[src/rtl/fs_score_sched.sv]
// FAST9 score memory sequencer: per-frame zero fill, then
// round-robin sharing of the single SRAM port between writer and reader.
module fs_score_sched #(
  parameter int ADDR_W = 15,
  parameter int DATA_W = 8,
  parameter int DEPTH  = 32768
) (
  input  logic              clock,
  input  logic              nReset,
  input  logic              frameStart,
  input  logic              wrValid,
  input  logic [ADDR_W-1:0] wrAddr,
  input  logic [DATA_W-1:0] wrData,
  output logic              wrReady,
  input  logic              rdValid,
  input  logic [ADDR_W-1:0] rdAddr,
  output logic              rdReady,
  output logic              rdDataValid,
  output logic [DATA_W-1:0] rdData,
  output logic [ADDR_W-1:0] memAddr,
  output logic [DATA_W-1:0] memData,
  output logic              memWren,
  input  logic [DATA_W-1:0] memQ,
  output logic              clearing,
  output logic              clearDone,
  output logic [15:0]       cornerCount
);

  typedef enum logic [1:0] {
    IDLE,
    CLEAR,
    RUN
  } state_t;

  localparam logic [ADDR_W-1:0] LAST = ADDR_W'(DEPTH - 1);

  state_t            state;
  logic [ADDR_W-1:0] clearPtr;
  logic [ADDR_W-1:0] lastAddr;
  logic              lastWinWr;
  logic              run;
  logic              conflict;
  logic              wrGrant;
  logic              rdGrant;

  always_comb begin
    run      = (state == RUN) && !frameStart;
    conflict = wrValid && rdValid;
    wrGrant  = run && wrValid && (!rdValid || !lastWinWr);
    rdGrant  = run && rdValid && (!wrValid || lastWinWr);
    clearing  = (state == CLEAR);
    clearDone = clearing && (clearPtr == LAST);
    wrReady  = wrGrant;
    rdReady  = rdGrant;
    rdData   = memQ;
    memAddr  = lastAddr;
    memData  = '0;
    memWren  = 1'b0;
    unique case (1'b1)
      clearing: begin
        memAddr = clearPtr;
        memWren = 1'b1;
      end
      wrGrant: begin
        memAddr = wrAddr;
        memData = wrData;
        memWren = 1'b1;
      end
      rdGrant: begin
        memAddr = rdAddr;
      end
      default: ;
    endcase
  end

  always_ff @(posedge clock or negedge nReset) begin
    if (!nReset) begin
      state       <= IDLE;
      clearPtr    <= '0;
      lastAddr    <= '0;
      lastWinWr   <= 1'b0;
      cornerCount <= '0;
      rdDataValid <= 1'b0;
    end else begin
      rdDataValid <= rdGrant;
      lastAddr    <= memAddr;
      if (frameStart) begin
        state       <= CLEAR;
        clearPtr    <= '0;
        cornerCount <= '0;
      end else begin
        unique case (state)
          IDLE: ;
          CLEAR: begin
            if (clearDone) state <= RUN;
            else clearPtr <= clearPtr + 1'b1;
          end
          RUN: begin
            // only a two-way conflict moves the round-robin pointer
            if (conflict) lastWinWr <= wrGrant;
            if (wrGrant && (wrData != '0) &&
                (cornerCount != 16'hFFFF))
              cornerCount <= cornerCount + 16'd1;
          end
          default: state <= IDLE;
        endcase
      end
    end
  end

endmodule

[config.mk]
export PLATFORM = asap7
export DESIGN_NAME = fs_score_sched
export DESIGN_NICKNAME = d
export VERILOG_FILES = /design/src/rtl/fs_score_sched.sv
export SDC_FILE = /design/constraint.sdc
export NUM_CORES = 1
export LEC_CHECK = 0
export BUFFER_PORTS_ARGS = -buffer_cell BUFx2_ASAP7_75t_R
export CORE_UTILIZATION = 56
export CORNER = BC
export DETAILED_ROUTE_END_ITERATION = 16
export PLACE_DENSITY = 0.95
export REMOVE_ABC_BUFFERS = 1
export SLEW_MARGIN = 10
export SYNTH_ARGS = -nofsm -noshare
export SYNTH_HDL_FRONTEND = slang
export SYNTH_SLANG_ARGS = --single-unit
export TNS_END_PERCENT = 1
[constraint.sdc]
# times in ps, capacitances in fF
create_clock -name clock -period 510 [get_ports clock]
set_clock_uncertainty 15 [all_clocks]
set_input_delay 25.5 -clock clock [delete_from_list [all_inputs] [get_ports clock]]
set_output_delay 25.5 -clock clock [all_outputs]
set_load 0.5 [all_outputs]
==> results of run 1 <==
path summary, 6_finish.rpt:
path | startpoint | end | slack (ps) | depth (start not counted)
min | nReset | cornerCount[8] | 0.4 | 2
max | state[0] | memAddr[7] | 151 | 7
min reg2reg | lastAddr[5] | lastAddr[5] | 23 | 1
max in group asynchronous | nReset | lastAddr[14] | 437 | 2
min in group clock | frameStart | clearPtr[14] | 4 | 4
max reg2reg | clearPtr[0] | clearPtr[1] | 226 | 6
metal layers:
layer / vias to the layer above / GRT usage [%] / wire length (um) / part of all wire, %
M3: 319 / 22.1 / 481 / 50
M1: 1286 / - / - / -
M2: 1856 / 22.9 / 289 / 30
M5: 8 / 4.61 / 68 / 7.1
M7: - / 0 / 0 / 0
M6: 0 / 0.638 / 3 / 0.31
M4: 71 / 2.39 / 121 / 13
sequential cells by signal (all words and copies together), names as in the netlist:
signal and cells:
clearPtr 15, cornerCount 16, lastAddr 15, lastWinWr 1, rdDataValid 1, state 2
cells by family after synthesis:
group / share of synthesized area (%)
other: 0.106
and+or+nand+nor: 25.0
buffers and inverters: 9.85
AOI/OAI and AO/OA: 15.4
xor gates and xnor gates: 3.91
DFF: 45.7
cell usage after synthesis, types with 2 or more instances:
| master | n |
|---|---|
| NAND2x1 | 10 |
| AO21x1 | 21 |
| NOR2x1 | 13 |
| DFFASRHQNx1 | 50 |
| AO222x2 | 13 |
| OR4x2 | 6 |
| OR4x1 | 12 |
| OR5x1 | 5 |
| OR2x2 | 4 |
| AOI21x1 | 3 |
| BUFx2 | 14 |
| INVx1 | 60 |
| AOI211x1 | 2 |
| AND2x2 | 16 |
| AND3x1 | 17 |
| AO32x1 | 2 |
| OR3x1 | 18 |
| XNOR2x2 | 9 |
| OR3x4 | 2 |
| OAI21x1 | 5 |
| BUFx3 | 5 |
| OA211x2 | 3 |
| OAI22x1 | 2 |
metrics by stage:
stage	hold slack, ps	instances	instance area [um2]	utilization (%)
6_report	0.374	525	53.7	75.3
5_1_grt	4.96	525	53.7	75.3
4_1_cts	3.88	525	53.7	75.3
3_5_place_dp	23.3	480	50.3	70.4
3_3_place_gp	23.0	480	50.3	70.4
2_1_floorplan	-6.40	331	42.1	-
power breakdown:
part | switching, W | internal, W | leakage, nW
clock | 0.0000489 | 0.0000311 | 0.571
combinational | 0.0000150 | 0.0000130 | 22.4
sequential | 0.00000180 | 0.0000850 | 5.07
layout make-up:
cell class                 count  area share (%)
clock inverter                 1           0.190
inverter                      60            4.88
timing repair buffer         124            16.8
tie                           50            4.07
sequential                    50            35.3
multi-input combinational    171            34.2
tap                           62            3.36
clock buffer                   7            1.25
==> metrics.txt, run 1 <==
status completed; fin. max-slew vios 0; htree depth 2; setup total negative slack 0 ps; final net count between 500 and 600; die area 112 um2; Die W 10.6 um; post-synthesis cell type count 32; most frequent cells in the layout 130 x BUFx2, 60 x INVx1, 50 x DFFASRHQNx1, 50 x TIEHIx1, 21 x AO21x1; RD Place Congestion 0.548; Largest stage delay, worst path 57 ps; CTS Root Cell BUFx2; Num CTS Buffers 5; Worst VDD drop 1770 uV; fin worst setup slack 151 ps; Seq/Total Area, Yosys 45.7%; drt total wl 963 um; ys async rst share 100%; Area growth syn-to-layout 29.7%; CP max-delay cell NOR2x1; register area between 15 and 20 um2; TritonCTS clock tree built; Fin. Hold Viols 0; Critical Path Fanout Max 25; RSZ-0062 raised after global routing no; Synth area leaders DFFASRHQNx1 46%, INVx1 6.3%, AO222x2 5.5%; hpwl dp between 600 and 700 um; Cell Chain, Critical Path INVx1 -> OR3x1 -> NOR2x1 -> NOR2x1 -> AND2x2 -> AO21x1 -> BUFx2; most common cell after layout, fill and taps aside BUFx2; worst path bufs/invs 2; Synth top area share 45.7%; number of buffers added on ports 87; critical path's top delay family simple AND/OR/NAND/NOR gates; Hold-fix buffers, CTS 37; Initial Utilization 58.0%; top cell type by total area after synthesis DFFASRHQNx1; share of layout cells above drive strength 1 41.0%; first-pass GRT wire length 1550 um; post-DR vias/cell 6.74; io pins around 100; crit-path most repeated cell NOR2x1; Yosys warnings 1; post_cts resized 0; min Tclk post-route around 360 ps; critical path type reg -> out; Max transition margin 46.3%; Final Cycle Share 70.3%; worst-skew pair later-pin latency 42 ps; row count 31; vias in the first global route 3285; clk buf depth 2; Post-CTS Setup Inserts 0; Ant. Diodes 0; leakage about 28 nW; Worst Path Arrival 318 ps; Setup WS pre-CTS ~180 ps; Most used DFF post-synth DFFASRHQNx1; Tot GR Track Use roughly a tenth; largest net degree at the start of global routing 51; max frequency 2790 MHz; clk slew on worst S/H paths 34 ps; Critical Path End Type primary output; die height 10.6 um; Iter 0 DRT Violations 122; final setup violation count 0; class of the worst hold path in -> async; cells after synthesis between 300 and 400; syn avg cell area 0.138 um2; footprint of the multi-input gates 18.4 um2; total grt overflow 0; max-cap violation count 0; P per Cell Area 3620 nW/um2; Post-Syn Area 41.4 um2; Critical Path RT 470 ps; Post-DRT Antenna Nets 0; DR pass1 iterations 2; clk sink count 50; Via Count 3540; DRC viols 0; startpoint class of the critical path flip-flop; CORE AREA 71.4 um2; power consumption ~0.00019 W; flip-flop and latch count after synthesis 50; WL/cell 1.83 um; Worst Tran Pin Value between 150 and 200 ps; fill cell count between 300 and 400
Note: power is estimated with default switching activity, not from simulation.
==> inputs of run 2 (changes only) <==
- CORE_UTILIZATION: 56 -> 52
- PLACE_DENSITY: 0.95 -> 0.9
- clock period: 510 -> 359 ps (I/O delays scaled with it)
==> metrics.txt, run 2 (synthesized netlist as in run 1, its figures left out) <==
Ant. Diodes 0; clk buf depth 2; die area 119 um2; max frequency 3020 MHz; Critical path origin state[1]; htree depth 2; Setup WS pre-CTS 90.7 ps; Net Sw Frac 36.1%; Worst VDD drop 2260 uV; Area growth syn-to-layout 35.6%; Iter 0 DRT Violations 92; CTS Root Cell BUFx2; combinational power share 17.0%; io pins around 100; Die W 10.9 um; Final Cycle Share about 92%; DRC viols 0; Initial Utilization a little over half; Via Count 3705; reg2reg end clearPtr[1]; Post-DRT Antenna Nets 0; final instance area 56.2 um2; Clk pwr share between 30 and 40%; Worst Path Arrival 298 ps; fin worst setup slack 28.0 ps; register share of total power 46.0%; total grt overflow 0; critical path type reg -> out; fin. max-slew vios 0; top flop regs cornerCount: 16 flops, clearPtr: 15 flops, lastAddr: 15 flops; final setup violation count 0; R2R depth 6; Fin. Hold Viols 0; startpoint class of the critical path flip-flop; largest net degree at the start of global routing 45; Max transition margin 52.8%; Worst Tran Pin Value between 150 and 200 ps; TritonCTS clock tree built; P per Cell Area around 4800 nW/um2; share of layout cells above drive strength 1 45.1%; CP max-delay cell DFFASRHQNx1; WL/cell between 1.5 and 2 um; status completed; most frequent cells in the layout 162 x BUFx2, 60 x INVx1, 50 x DFFASRHQNx1, 50 x TIEHIx1, 21 x AO21x1; die height 10.9 um; max-cap violation count 0; Post-CTS Setup Inserts 0; Cell Area, Placed a little over 50 um2; clk slew on worst S/H paths 35 ps; first-pass GRT wire length 1660 um; DR pass1 iterations 2; hpwl dp roughly 660 um; drt total wl slightly above 1000 um; Reg2Reg Setup Slack 77 ps; internal cell power 0.000171 W; vias in the first global route between 3000 and 4000; Critical Path RT around 330 ps; min Tclk post-route 331 ps; Post-Place Cells 484; clk sink count 50; CORE AREA 76.5 um2; most common cell after layout, fill and taps aside BUFx2; Critical Path End Type primary output; Largest stage delay, worst path 58 ps; number of buffers added on ports 87; max FFs per register 16; Critical Path Fanout Max 15; Num CTS Buffers 5; setup total negative slack 0 ps; leakage 29.8 nW; Net Sw Power 0.0000969 W; FF-to-FF Start clearPtr[0]; Tot GR Track Use 10.7%; Cell Chain, Critical Path INVx1 -> AND3x1 -> NAND2x1 -> AO21x1 -> INVx1 -> AO222x2 -> BUFx2 -> AO21x1 -> BUFx2; worst-skew pair later-pin latency 45 ps; class of the worst hold path in -> async; Biggest register cornerCount; row count 32; RD Place Congestion 0.571; RSZ-0062 raised after global routing no; final net count 547; Finished Layout Cells about 560; post-DR vias/cell 6.60
## run 2: cell types whose count changed in the layout (fill, tap and decap cells not counted), sizes merged
cell and change:
INV +1, BUF +33
## run 2: per-stage QoR
stage / total power (W) / utilization [%] / hold WS, ps
floorplan: 0.000142 / - / -14.0
global placement: 0.000160 / 66.0 / 20.9
detailed placement: 0.000160 / 66.0 / 20.9
CTS: 0.000267 / 73.3 / 0.632
global route: 0.000276 / 73.4 / 1.47
finish: 0.000268 / 73.4 / 0.823
## run 2: final cells by class
cell class	count	area, um2
clock buffer	6	0.437
clock inverter	2	0.204
fill	365	20.3
inverter	60	2.62
multi-input combinational	171	18.4
sequential	50	19.0
tap	64	1.87
tie	50	2.19
timing repair buffer	158	11.5
## run 2: critical path: cells and delay by family (launching register included)
| kind | cells | cell delay, ps |
|---|---|---|
| AOI/OAI and AO/OA | 3 | 83 |
| DFF | 1 | 58 |
| buffers and inverters | 4 | 85 |
| and+or+nand+nor | 2 | 26 |
## run 2: worst max-delay path by stage
stage / endpoint / slack (ps) / cells past startpoint
global placement: clearPtr[1] / 94 / 6
floorplan: clearPtr[1] / 100 / 6
global route: memAddr[0] / 19 / 9
detailed placement: clearPtr[1] / 91 / 6
finish: memAddr[0] / 28 / 9
CTS: memAddr[3] / 34 / 9
## run 2: power by group through the flow
stage	clock network (W)	logic, W	registers, W
detailed placement	0	0.0000330	0.000127
CTS	0.0000999	0.0000441	0.000123
floorplan	0	0.0000147	0.000127
finish	0.0000993	0.0000456	0.000123
global placement	0	0.0000327	0.000127
global route	0.000105	0.0000479	0.000123
## run 2: layer usage
metal | part of all wire [%] | wire length, um | up-vias | GRT usage (%)
M7 | 0 | 0 | - | 0
M6 | 0.29 | 3 | 0 | 0.586
M5 | 8.2 | 85 | 8 | 5.90
M4 | 12 | 122 | 85 | 2.89
M3 | 50 | 514 | 341 | 22.2
M2 | 30 | 308 | 1917 | 21.0
M1 | - | - | 1354 | -
## run 2: repair_timing
action	4_1_cts	5_1_grt
endpoints found under the hold margin	71	1
hold buffers	68	1
resized for setup	0	0
